**src/rtl/cp0_exc_ctrl.sv**
```systemverilog
// CP0 exception/interrupt controller: SR, Cause, EPC and PRId registers,
// interrupt/exception capture into EPC, eret handling and mfc0/mtc0 access.
module cp0_exc_ctrl #(
   parameter logic [31:0] PRID_VALUE = 32'h2019_0707,
   parameter int          HW_LINES   = 6
) (
   input  logic                clk,
   input  logic                reset,
   input  logic [4:0]          A1,
   input  logic [4:0]          A2,
   input  logic [31:0]         DIn,
   input  logic                WE,
   input  logic [31:0]         VPC,
   input  logic                BD,
   input  logic [4:0]          ExcCode,
   input  logic [HW_LINES-1:0] HWInt,
   input  logic                EXLClr,
   output logic                IntReq,
   output logic [31:0]         EPC,
   output logic [31:0]         DOut
);

   typedef enum logic {
      NORMAL  = 1'b0,
      HANDLER = 1'b1
   } state_t;

   state_t              state, state_nx;
   logic [HW_LINES-1:0] im, im_nx;
   logic                ie, ie_nx;
   logic                cause_bd, cause_bd_nx;
   logic [HW_LINES-1:0] cause_ip;
   logic [4:0]          cause_exc, cause_exc_nx;
   logic [31:2]         epc_q, epc_nx;

   logic        exl;
   logic        int_pend;
   logic        exc_pend;
   logic [31:0] vpc_adj;
   logic [31:0] sr_word;
   logic [31:0] cause_word;

   assign exl      = (state == HANDLER);
   assign int_pend = (|(HWInt & im)) & ie & ~exl;
   assign exc_pend = (ExcCode != 5'd0) & ~exl;
   assign IntReq   = int_pend | exc_pend;

   // A branch-delay victim resumes at its branch; VPC=0 wraps to 32'hFFFF_FFFC.
   assign vpc_adj  = BD ? (VPC - 32'd4) : VPC;

   assign sr_word    = {16'h0, im, 8'h0, exl, ie};
   assign cause_word = {cause_bd, 15'h0, cause_ip, 3'h0, cause_exc, 2'b00};
   assign EPC        = {epc_q, 2'b00};

   always_comb begin
      // NOTE: every next-state signal gets its hold value first, so no path
      // through this block can leave one unassigned and infer a latch.
      state_nx     = state;
      im_nx        = im;
      ie_nx        = ie;
      cause_bd_nx  = cause_bd;
      cause_exc_nx = cause_exc;
      epc_nx       = epc_q;

      if (IntReq) begin
         // Capture wins over any concurrent mtc0; interrupt outranks exception.
         state_nx     = HANDLER;
         cause_bd_nx  = BD;
         cause_exc_nx = int_pend ? 5'd0 : ExcCode;
         epc_nx       = vpc_adj[31:2];
      end else begin
         if (WE && (A2 == 5'd12)) begin
            im_nx    = DIn[15:10];
            ie_nx    = DIn[0];
            state_nx = DIn[1] ? HANDLER : NORMAL;
         end
         // eret overrides an SR write's EXL bit but leaves IM/IE intact.
         if (EXLClr) begin
            state_nx = NORMAL;
         end
         if (WE && (A2 == 5'd14)) begin
            epc_nx = DIn[31:2];
         end
      end
   end

   // NOTE: non-blocking assignments keep every register sampling the
   // pre-edge values regardless of statement order.
   always_ff @(posedge clk or posedge reset) begin
      if (reset) begin
         state     <= NORMAL;
         im        <= '0;
         ie        <= 1'b0;
         cause_bd  <= 1'b0;
         cause_ip  <= '0;
         cause_exc <= 5'd0;
         epc_q     <= '0;
      end else begin
         state     <= state_nx;
         im        <= im_nx;
         ie        <= ie_nx;
         cause_bd  <= cause_bd_nx;
         cause_ip  <= HWInt;
         cause_exc <= cause_exc_nx;
         epc_q     <= epc_nx;
      end
   end

   always_comb begin
      DOut = 32'h0;
      unique case (A1)
         5'd12:   DOut = sr_word;
         5'd13:   DOut = cause_word;
         5'd14:   DOut = EPC;
         5'd15:   DOut = PRID_VALUE;
         default: DOut = 32'h0;
      endcase
   end

endmodule

```
**config.mk**
```make
export PLATFORM = asap7
export DESIGN_NAME = cp0_exc_ctrl
export DESIGN_NICKNAME = d
export VERILOG_FILES = /design/src/rtl/cp0_exc_ctrl.sv
export SDC_FILE = /design/constraint.sdc
export NUM_CORES = 1
export LEC_CHECK = 0
export BUFFER_PORTS_ARGS = -buffer_cell BUFx2_ASAP7_75t_R
export CORE_ASPECT_RATIO = 2
export CORE_MARGIN = 1.5
export CORE_UTILIZATION = 52
export CORNER = TC
export DETAILED_ROUTE_END_ITERATION = 8
export HOLD_SLACK_MARGIN = 10.0
export PLACE_DENSITY = 0.89
export SLEW_MARGIN = 20
export SYNTH_ARGS = -nofsm -noshare
export SYNTH_HDL_FRONTEND = slang
export SYNTH_SLANG_ARGS = --single-unit
```
**constraint.sdc**
```tcl
# times in ps, capacitances in fF
create_clock -name clk -period 345 [get_ports clk]
set_input_delay 17.25 -clock clk [delete_from_list [all_inputs] [get_ports clk]]
set_output_delay 17.25 -clock clk [all_outputs]
set_load 1 [all_outputs]
```
# After elaboration in Yosys (flattened, before gate mapping)

Index checks and enable logic that the tools add are counted.

Output and inout bits: 65
Flip-flop bits (word level): 50
Input port bits: 90
Word-level logic and storage cells: 37

Muxes and demuxes: 9
Add/subtract/negate cells: 1
Reduce and logical (&&, ||, !) cells: 7
Bitwise logic cells: 7
Eq/ne operators: 6

Operator list:

| operator                                                              | count |
|---|---|
| 32-bit one-hot mux with 4 select lines                                | 1 |
| 30-bit 2-to-1 mux                                                     | 2 |
| 32-bit 2-to-1 mux                                                     | 1 |
| 32-bit by 3-bit subtractor with 32-bit output, second input constant  | 1 |
| 5-bit by 4-bit equality test with 1-bit output, second input constant | 6 |
| 6-bit bitwise AND                                                     | 1 |
| 6-bit OR reduction                                                    | 1 |
| 5-bit 2-to-1 mux                                                      | 1 |
| 5-bit nonzero test                                                    | 1 |
| 1-bit 2-to-1 mux                                                      | 4 |
| 1-bit bitwise AND                                                     | 3 |
| 3-bit nonzero test                                                    | 1 |
| 1-bit logical AND                                                     | 2 |
| 1-bit NOT                                                             | 2 |
| 2-bit AND reduction                                                   | 1 |
| 2-bit nonzero test                                                    | 1 |
| 1-bit bitwise OR                                                      | 1 |

# Depth between registers and ports, before layout

Gate-level depths: netlist of the first run.

Word-level depth: 7
Gate-level depth with buffers: 7
Depth with buffers taken out: 6

# Worst setup path before layout of the first run

Ideal clock, no wire load.

Path type: reg2reg
From: reg state, in the netlist exl
To: reg ie
Period minus slack after synthesis: 248.1 ps
Setup slack: 96.9 ps
Buffers on the path: 2
Required time: 326.1 ps
Arrival time: 229.2 ps
Stages on the path, launching flop included: 7
Cells stage by stage: DFFASRHQNx1 > BUFx2 > NAND2x1 > AO31x2 > BUFx2 > AND5x1 > OA21x2

Word-level cells in the longest chain between the ends: 5
Elaborated cells between the ends (all ways): 6
Those cells by class: bitwise: 5; reduce/logical: 1

RTL lines:

| item                                        | RTL line | source |
|---|---|---|
| start: declaration                          | 28       | `state_t state, state_nx;` |
| start signal: assignment                    | 99       | `state <= state_nx;` |
| 1-bit NOT *                                 | 44, 45   |  |
| 1-bit bitwise AND, on equally long branches | 44, 45   |  |
| 1-bit bitwise OR *                          | 46       | `assign IntReq = int_pend \| exc_pend;` |
| 1-bit NOT (no line) *                       | --       |  |
| 2-bit AND reduction (no line) *             | --       |  |
| end signal: assignment                      | 101      | `ie <= ie_nx;` |
| end: declaration                            | 30       | `logic ie, ie_nx;` |

Every way passes the cells marked *; elsewhere a longest branch is shown, timed or not.
A chain may end at the register's enable or synchronous reset.

# Worst setup path in the final report of the first run

From: reg im[1]
To: out IntReq

Word-level cells in the longest chain between the ends: 5

RTL lines:

| item                            | RTL line | source |
|---|---|---|
| start: declaration              | 29       | `logic [HW_LINES-1:0] im, im_nx;` |
| start signal: assignment        | 100      | `im <= im_nx;` |
| 6-bit bitwise AND               | 44       | `assign int_pend = (\|(HWInt & im)) & ie & ~exl;` |
| 6-bit OR reduction              | 44       |  |
| 1-bit bitwise AND (2 in series) | 44       |  |
| 1-bit bitwise OR                | 46       |  |
| end: declaration                | 18       | `output logic IntReq,` |

No other way between the ends.

==> out/results.txt, run 1 <==
Post-Syn Area = 55.8 sq um
FP Rows = 53
shortest period the worst path allows = 323 ps
final wirelength = 1710 um
post-route ant nets = 0
Port Buffers = 150
final clock skew = 3.63 ps
Worst-Margin Slew = 238 ps
root buffer cell = BUFx4
CTS sink cnt = 50
filler instances = 515
crit path DAT = 306 ps
Unique masters post-synth = 34
synthesized instance count = 432
top cells by area, synth = DFFASRHQNx1 34%, AND2x2 6.3%, OR4x1 6.0%, OA21x2 4.6%, NAND2x1 4.2%
Max Cap Viol = 0
die area = 182 sq um
R2R setup slack = 77 ps
Hold Path End = epc_q[3]
Pleak = 58.6 nW
die height = 17.6 um
Hold WC Path Type = in2reg
most frequent cells in the layout = 242 x BUFx2, 50 x DFFASRHQNx1, 50 x TIEHIx1, 48 x INVx1, 40 x AND2x2
Layout Nets = 801
Area Growth Syn to Fin = 40.6%
Worst IR Drop VDD = 0.00378 V
detailed placement HPWL = 1340 um
Yosys reg bits = 50
Worst path slowest cell = DFFASRHQNx1
cells on worst reg2reg path = 8
Congestion Overflow GR = 0
Yosys top cell area share = 0.340
n_diodes = 0
DR pass1 iterations = 4
M2 usage = 0.193
vias per cell = 6.67
crit path buf inv count = 4
Critical Path RT = 328 ps
setup ws final = 22.1 ps
Avg Cell Area, Syn = 0.129 sq um
P per Cell Area = 12200 nW/um^2
Routed WL per cell = 2.09 um
Rel. slew slack = 0.255
number of global-route vias before repair = 5222
WS Path Type = reg2out
clock slew at reported path FFs = 28 ps
CP max stage delay = 64 ps
pin count of the biggest net entering global routing = 51
RSZ-0062 raised after global routing = no
Setup crit end kind = output port
startpoint types = flop
CP cell instances = INVx1 > AOI22x1 > AO31x2 > AND2x2 > INVx2 > BUFx6f > BUFx2
fmax = 3.10 GHz
period utilization = 0.936
setup TNS = 0 ps
starting density of the core = 0.535
M3 global-route usage = 0.267
Worst Hold Depth = 4
M4 global-route usage = 0.0249
Post-synth ARST share = 1.00
top_reg_cell synth = DFFASRHQNx1
Synth area leader = DFFASRHQNx1
global-route usage over all layers = 0.112
I/O pin count = 155
drc violations = 0
H-tree depth = 2
Die Width = 10.3 um
Final Hold Viols = 0
YS warnings = 1
crit-path max FO = 14
ratio of cells with drive above 1 in the final layout = 0.525
Iter 0 DRT Violations = 134
outcome = complete, no violations
core footprint = 104 sq um
most common cell after layout, fill and taps aside = BUFx2
Pins Over Slew Limit = 0
register area share after synthesis = 0.340
CTS tree = done
GRT busiest layer = M3
hold path startpoint = DIn[3]
via count = 5458
later-pin clock latency in the skew report = 58 ps
CTS max path bufs = 2
DP Worst Slack = 53.2 ps
first-pass GRT wire length = 2620 um
reg-to-reg startpoint = im[4]
setup violators final = 0
delay-heaviest family, CP = buffers and inverters
GP Congestion = 0.616
total CTS buffers = 5
Worst R2R End = epc_q[29]
-- how the worst max path moves through the flow --
stage                       from   endpoint  slack [ps]  cells after the start
final                      im[1]     IntReq          22                      7
after global routing       im[1]     IntReq          11                      7
after CTS                  im[1]     IntReq         0.2                      7
after detailed placement  VPC[3]  epc_q[12]          53                      6
after global placement    VPC[3]  epc_q[12]          56                      6
after floorplan              exl         ie          97                      6
-- where the power goes --
part / switching, mW / internal [mW] / leakage [nW]
clock network: 0.0556 / 0.0496 / 1.24
registers: 0.0418 / 0.278 / 8.98
logic: 0.261 / 0.274 / 48.4
total: 0.359 / 0.601 / 58.6
-- per-stage QoR --
stage,hold WS (ps),power (mW),util,cells,area [sq um]
detailed placement,26.1,0.822,0.678,718,70.8
global placement,25.9,0.811,0.678,718,70.8
global route,10.1,0.989,0.752,818,78.5
CTS,10.5,0.953,0.750,815,78.2
floorplan,6.87,0.685,-,482,58.0
finish,11.7,0.960,0.752,818,78.5
-- state kept, by name (all words and copies together), names as in the netlist --
| register | count |
|---|---|
| exl | 1 |
| cause_ip | 6 |
| im | 6 |
| ie | 1 |
| cause_exc | 5 |
| epc_q | 30 |
| cause_bd | 1 |
-- synth_stat cells, types with 2 or more instances --
cell type and number:
AO21x1 21, OA31x2 2, NAND3x1 2, OR5x1 9
NOR2x1 11, OAI21x1 3, AND2x2 40, AOI22x1 6
XOR2x2 8, OAI22x1 10, INVx1 50, AND4x1 11
AOI21x1 6, OA211x2 15, AO221x1 2, DFFASRHQNx1 50
AO22x1 5, AND3x1 20, OR4x1 33, XNOR2x2 11
OR2x2 7, NAND2x1 27, XNOR2x1 5, AND5x1 2
BUFx2 26, OR3x1 13, BUFx3 2, OA21x2 25
OA22x2 5
-- cell families (layout without fill, tap and decap cells) --
group,count (synthesis),in the layout,share of synthesized area
AOI/OAI and AO/OA,102,102,0.215
buffers and inverters,78,308,0.0763
other,2,52,0.00157
DFF,50,50,0.340
xor gates and xnor gates,24,24,0.0703
and+or+nand+nor,176,176,0.297
-- worst min-delay path, delay by kind of cell --
kind	cells	cell delay [ps]
simple gates	2	39
compound gates	1	17
buf+inv	1	15
-- metal layers --
| metal | wire length (um) | vias up |
|---|---|---|
| M7 | 0 | - |
| M4 | 183 | 104 |
| M1 | - | 2024 |
| M2 | 452 | 2863 |
| M5 | 127 | 2 |
| M6 | 0 | 2 |
| M3 | 946 | 463 |
-- area by class of cell --
cell class	instances	area [sq um]	area share
Inverter	50	2.22	0.0282
Clock buffer	7	0.889	0.0113
Tap cell	106	3.09	0.0394
Clock inverter	1	0.0875	0.00112
Tie cell	52	2.27	0.0290
Multi-Input combinational cell	302	32.5	0.414
Sequential cell	50	19.0	0.242
Timing Repair Buffer	250	18.5	0.235
-- timing repair --
action                                 4_1_cts  5_1_grt
endpoints found under the hold margin       61        3
setup endpoints to repair                    0        1
resized for setup                            0        1
setup buffers                                0        0
hold buffers                                89        3
Power figures use the tool's default switching activity.
==> run 2: changes to the inputs <==
--- a/config.mk
+++ b/config.mk
@@ -8,11 +8,12 @@
 export BUFFER_PORTS_ARGS = -buffer_cell BUFx2_ASAP7_75t_R
 export CORE_ASPECT_RATIO = 2
 export CORE_MARGIN = 1.5
-export CORE_UTILIZATION = 52
+export CORE_UTILIZATION = 35
 export CORNER = TC
+export CTS_BUF_LIST = BUFx8_ASAP7_75t_R
 export DETAILED_ROUTE_END_ITERATION = 8
 export HOLD_SLACK_MARGIN = 10.0
-export PLACE_DENSITY = 0.89
+export PLACE_DENSITY = 0.66
 export SLEW_MARGIN = 20
 export SYNTH_ARGS = -nofsm -noshare
 export SYNTH_HDL_FRONTEND = slang
==> run 2 against run 1 <==
  * Non-clock buffer count fell by 49
  * Die area up 37%
  * Clock skew is 0.83 ps lower
  * Routed wire length is 4.6% higher
  * Critical endpoint unchanged
  * Largest cell class unchanged
==> out/results.txt, run 2 (synthesized netlist as in run 1, its figures left out) <==
fmax = 3.08 GHz (-0.64%)
Pins Over Slew Limit = 0 (unchanged)
DR pass1 iterations = 4 (unchanged)
root buffer cell = BUFx8
Pleak = 56.1 nW (-4.2%)
Area Growth Syn to Fin = 36.3%
outcome = complete, no violations
cells on worst reg2reg path = 7 (-1)
CTS sink cnt = 50 (unchanged)
period utilization = 0.942 (+0.00605)
setup ws final = 20.0 ps (-2.09 ps)
Reg with most FFs = epc_q
Hold Path End = epc_q[31]
Setup crit end kind = output port
die area = 249 sq um (+37%)
Rel. slew slack = 0.262 (+0.00650)
Layout Nets = 752 (-6.1%)
startpoint types = flop
via count = 5114 (-6.3%)
Critical Path RT = 328 ps (about the same)
core footprint = 156 sq um (+50%)
pin count of the biggest net entering global routing = 51 (unchanged)
CTS max path bufs = 2 (unchanged)
GRT busiest layer = M3
Worst R2R End = epc_q[6]
CTS tree = done
M3 global-route usage = 0.199 (-0.0677)
most common cell after layout, fill and taps aside = BUFx2
Worst IR Drop VDD = 0.00321 V (-15%)
starting density of the core = 0.357 (-0.178)
Iter 0 DRT Violations = 120 (-10%)
Comb power frac = 0.531 (-0.026)
switching part of the total = 0.362 (-0.0116)
P per Cell Area = 12700 nW/um^2 (+3.9%)
reg-to-reg startpoint = im[1]
M4 routed WL = 129 um (-30%)
clock slew at reported path FFs = 18 ps (-10 ps)
setup TNS = 0 ps (unchanged)
total power = 0.966 mW (+0.68%)
setup violators final = 0 (unchanged)
Port Buffers = 150 (unchanged)
number of flip-flops in the largest register = 30 (unchanged)
final wirelength = 1790 um (+4.6%)
R2R setup slack = 68 ps (-10 ps)
Top Registers = epc_q x30, cause_ip x6, im x6
NetSw = 0.350 mW (-2.5%)
first-pass GRT wire length = 2690 um (+2.6%)
detailed placement HPWL = 1440 um (+7.4%)
Clock power frac = 0.139 (+0.029)
H-tree depth = 2 (unchanged)
die height = 20.9 um (+18%)
GP Congestion = 0.584 (-5.3%)
RSZ-0062 raised after global routing = no
Hold WS = 13.3 ps (+1.59 ps)
total CTS buffers = 5 (unchanged)
Critical Path Source = im[1]
crit-path max FO = 14 (unchanged)
Seq pwr share = 0.330 (-0.003)
Routed WL per cell = 2.26 um (+7.9%)
P_int = 0.616 mW (+2.5%)
vias per cell = 6.45 (-3.3%)
Max Cap Viol = 0 (unchanged)
hold path startpoint = VPC[31]
WS Path Type = reg2out
final clock skew = 2.80 ps (-0.826 ps)
M2 usage = 0.157 (-0.0363)
shortest period the worst path allows = 325 ps (+2.09 ps)
ratio of cells with drive above 1 in the final layout = 0.489 (-0.0366)
Worst-Margin Slew = 236 ps (-2.08 ps)
DP Worst Slack = 46.7 ps (-6.45 ps)
DR WL M3 = 976 um (+3.2%)
WL M2 = 544 um (+20%)
I/O pin count = 155 (unchanged)
FP Rows = 65 (+23%)
Die Width = 11.9 um (+16%)
crit path DAT = 308 ps (+2 ps)
number of global-route vias before repair = 5061 (-3.1%)
drc violations = 0 (unchanged)
later-pin clock latency in the skew report = 50 ps (-9 ps)
post-route ant nets = 0 (unchanged)
Hold WC Path Type = in2reg
n_diodes = 0 (unchanged)
Final Hold Viols = 0 (unchanged)
Congestion Overflow GR = 0 (unchanged)
global-route usage over all layers = 0.0868 (-0.0248)
M4 global-route usage = 0.0192 (-0.00570)
most frequent cells in the layout = 191 x BUFx2, 50 x DFFASRHQNx1, 50 x TIEHIx1, 49 x INVx1, 39 x AND2x2
Worst Hold Depth = 4 (unchanged)
==> run 2: layer usage <==
layer	vias to the layer above	share of wire
M5	0	0.078
M6	0	0
M4	113	0.072
M7	-	0
M1	1926	-
M2	2739	0.30
M3	336	0.55
==> run 2: critical path, cell delays in order (launching register included) <==
cell and delay, ps:
DFFASRHQNx1 62, INVx1 21, AOI22x1 19, AO31x2 35, AND2x4 36, INVx1 16
BUFx3 34, BUFx2 28
==> run 2: repair_timing <==
item	4_1_cts	5_1_grt
endpoints found under the setup margin	1	1
gates resized for setup	0	1
setup buffers	1	0
pin swaps	0	0
endpoints found under the hold margin	27	0
hold buffers	41	0
==> run 2: power groups by stage <==
| stage | Clock, mW | Combinational (mW) | Sequential (mW) |
|---|---|---|---|
| after global routing | 0.141 | 0.541 | 0.323 |
| after global placement | 0 | 0.492 | 0.324 |
| after CTS | 0.136 | 0.514 | 0.319 |
| after detailed placement | 0 | 0.497 | 0.326 |
| final | 0.135 | 0.513 | 0.319 |
| after floorplan | 0 | 0.368 | 0.317 |
==> run 2: worst max path at each step <==
stage,end,slack (ps),cells past startpoint
2_1_floorplan,ie,97,6
3_3_place_gp,IntReq,47,6
3_5_place_dp,IntReq,47,6
4_1_cts,IntReq,4,7
5_1_grt,IntReq,6,7
6_report,IntReq,20,7
==> run 2: cell type report <==
type / count / area (sq um)
Multi-Input combinational cell: 302 / 32.5
Fill cell: 919 / 80.4
Clock buffer: 8 / 1.40
Timing Repair Buffer: 201 / 14.9
Tie cell: 52 / 2.27
Inverter: 50 / 2.20
Tap cell: 130 / 3.79
Sequential cell: 50 / 19.0
==> run 2: through the flow <==
stage / area, sq um / util / instances
5_1_grt: 76.0 / 0.486 / 793
6_report: 76.0 / 0.486 / 793
3_3_place_gp: 71.5 / 0.457 / 743
3_5_place_dp: 71.5 / 0.457 / 743
4_1_cts: 76.0 / 0.486 / 793
2_1_floorplan: 58.0 / - / 482
==> run 3: changes to the inputs <==
--- a/config.mk
+++ b/config.mk
@@ -10,7 +10,6 @@
 export CORE_MARGIN = 1.5
 export CORE_UTILIZATION = 35
 export CORNER = TC
-export CTS_BUF_LIST = BUFx8_ASAP7_75t_R
 export DETAILED_ROUTE_END_ITERATION = 8
 export HOLD_SLACK_MARGIN = 10.0
 export PLACE_DENSITY = 0.66
==> constraint.sdc (replaced) <==
# times in ps, capacitances in fF
create_clock -name clk -period 390 [get_ports clk]
set_input_delay 19.5 -clock clk [delete_from_list [all_inputs] [get_ports clk]]
set_output_delay 19.5 -clock clk [all_outputs]
set_load 1 [all_outputs]
==> run 3 against run 2 <==
  * Power down 13%
  * Largest power group unchanged
  * Routed wire length down 0.67%
  * Highest routed layer unchanged
  * Sequential power down 11%
  * Critical path type unchanged
  * Hold slack worse by 0.85 ps
  * Non-clock buffer count up 36
==> out/results.txt, run 3 (synthesized netlist as in run 1, its figures left out) <==
pin count of the biggest net entering global routing = 51 (unchanged)
NetSw = 0.309 mW (-12%)
crit-path max FO = 13 (-1)
global-route usage over all layers = 0.0860 (-0.000880)
Setup crit end kind = output port
vias per cell = 6.34 (-1.8%)
Rel. slew slack = 0.264 (+0.00237)
period utilization = 0.937
switching part of the total = 0.370 (+0.00773)
P per Cell Area = 10700 nW/um^2 (-16%)
via count = 5252 (+2.7%)
Die Width = 11.9 um (unchanged)
Resize count post-CTS = 0 (unchanged)
Worst R2R End = epc_q[27]
Worst path slowest cell = DFFASRHQNx1
most frequent cells in the layout = 230 x BUFx2, 50 x DFFASRHQNx1, 50 x TIEHIx1, 49 x INVx1, 40 x AND2x2
filler instances = 893 (-2.8%)
H-tree depth = 2 (unchanged)
detailed placement HPWL = 1420 um (-0.93%)
Hold Path End = epc_q[2]
Pleak = 57.5 nW (+2.5%)
crit path buf inv count = 2 (-2)
Reg with most FFs = epc_q
GP Congestion = 0.557 (-4.6%)
die height = 20.9 um (unchanged)
Top Registers = epc_q x30, cause_ip x6, im x6
Iter 0 DRT Violations = 92 (-23%)
total CTS buffers = 5 (unchanged)
CTS tree = done
WS Path Type = reg2out
final clock skew = 3.18 ps (+0.377 ps)
Congestion Overflow GR = 0 (unchanged)
CP cell instances = NAND2x1 > AO31x2 > AND2x2 > INVx1 > BUFx2
Final Hold Viols = 0 (unchanged)
P_int = 0.527 mW (-14%)
Port Buffers = 150 (unchanged)
delay-heaviest family, CP = buffers and inverters
Critical Path RT = 371 ps (+43 ps)
DR pass1 iterations = 4 (unchanged)
cells on worst reg2reg path = 7 (unchanged)
CTS sink cnt = 50 (unchanged)
reg-to-reg startpoint = exl
R2R setup slack = 49 ps (-18 ps)
RSZ-0062 raised after global routing = no
n_diodes = 0 (unchanged)
crit path DAT = 346 ps (+38 ps)
die area = 249 sq um (unchanged)
Worst-Margin Slew = 235 ps (-0.759 ps)
Routed WL per cell = 2.14 um (-5.0%)
root buffer cell = BUFx4
hold bufs inserted after CTS = 77 (+88%)
setup ws final = 24.4 ps (+4.39 ps)
Seq pwr share = 0.339 (+0.009)
setup TNS = 0 ps (unchanged)
ratio of cells with drive above 1 in the final layout = 0.515 (+0.0263)
core footprint = 156 sq um (unchanged)
Worst IR Drop VDD = 0.00228 V (-29%)
startpoint types = flop
Pins Over Slew Limit = 0 (unchanged)
Comb power frac = 0.545 (+0.014)
shortest period the worst path allows = 366 ps
number of flip-flops in the largest register = 30 (unchanged)
CP max stage delay = 88 ps (+25 ps)
setup bufs post-CTS = 0 (-1)
clock slew at reported path FFs = 27 ps (+9 ps)
Hold WS = 12.5 ps (-0.849 ps)
Clock power frac = 0.116 (-0.023)
drc violations = 0 (unchanged)
FP Rows = 65 (unchanged)
first-pass GRT wire length = 2680 um (-0.22%)
setup violators final = 0 (unchanged)
outcome = complete, no violations
hold path startpoint = VPC[2]
Max Cap Viol = 0 (unchanged)
fmax = 2.74 GHz
most common cell after layout, fill and taps aside = BUFx2
number of global-route vias before repair = 5171 (+2.2%)
Area Growth Syn to Fin = 40.0%
CTS max path bufs = 2 (unchanged)
post-route ant nets = 0 (unchanged)
Worst Hold Depth = 3 (-1)
Hold WC Path Type = in2reg
DP Worst Slack = 65.2 ps (+18.5 ps)
starting density of the core = 0.357 (unchanged)
I/O pin count = 155 (unchanged)
final wirelength = 1780 um (-0.67%)
later-pin clock latency in the skew report = 58 ps (+9 ps)
Layout Nets = 788 (+4.8%)
run 3: cell types whose count changed in the layout (fill, tap and decap cells not counted):
| cell | before | now |
|---|---|---|
| BUFx3 | 9 | 7 |
| AND2x4 | 1 | 0 |
| BUFx2 | 191 | 230 |
| AND2x2 | 39 | 40 |
| BUFx6f | 1 | 0 |
| BUFx8 | 8 | 3 |
| BUFx4 | 0 | 5 |
run 3: worst min-delay path: stages:
cell and delay, ps:
BUFx2 21, XOR2x2 29, AO21x1 19
run 3: how the worst max path moves through the flow:
stage               from   endpoint  slack, ps  cells past startpoint
finish               exl     IntReq         24                      5
global route         exl     IntReq         10                      5
CTS                  exl     IntReq         24                      5
detailed placement   exl  epc_q[27]         65                      6
global placement     exl  epc_q[27]         70                      6
floorplan            exl         ie        142                      6
run 3: power by group through the flow:
stage / Clock, mW / Sequential (mW) / Combinational [mW]
floorplan: 0 / 0.280 / 0.326
global placement: 0 / 0.287 / 0.431
detailed placement: 0 / 0.288 / 0.435
CTS: 0.0979 / 0.283 / 0.458
global route: 0.102 / 0.286 / 0.479
finish: 0.0971 / 0.284 / 0.456
run 3: final cells by class:
cell class / count / area, sq um / share of cell area
flip-flops and latches: 50 / 19.0 / 0.243
clock buffers: 8 / 1.04 / 0.0133
tie cells: 52 / 2.27 / 0.0291
repair buffers: 237 / 17.4 / 0.222
well taps: 130 / 3.79 / 0.0485
inverters: 50 / 2.20 / 0.0282
multi-input cells: 302 / 32.5 / 0.416
run 3: through the flow:
step                std cells  instance area [sq um]  total power, mW  utilization
floorplan                 482                   58.0            0.606            -
global placement          741                   71.3            0.718        0.456
detailed placement        741                   71.3            0.723        0.456
CTS                       826                   77.9            0.839        0.498
global route              829                   78.1            0.867        0.500
finish                    829                   78.1            0.837        0.500
run 3: layer usage:
layer | routed length [um] | GRT usage | vias up
M1 | - | - | 1997
M2 | 533 | 0.151 | 2824
M3 | 994 | 0.205 | 334
M4 | 136 | 0.0189 | 97
M5 | 113 | 0.0357 | 0
M6 | 0 | 0 | 0
M7 | 0 | 0 | -
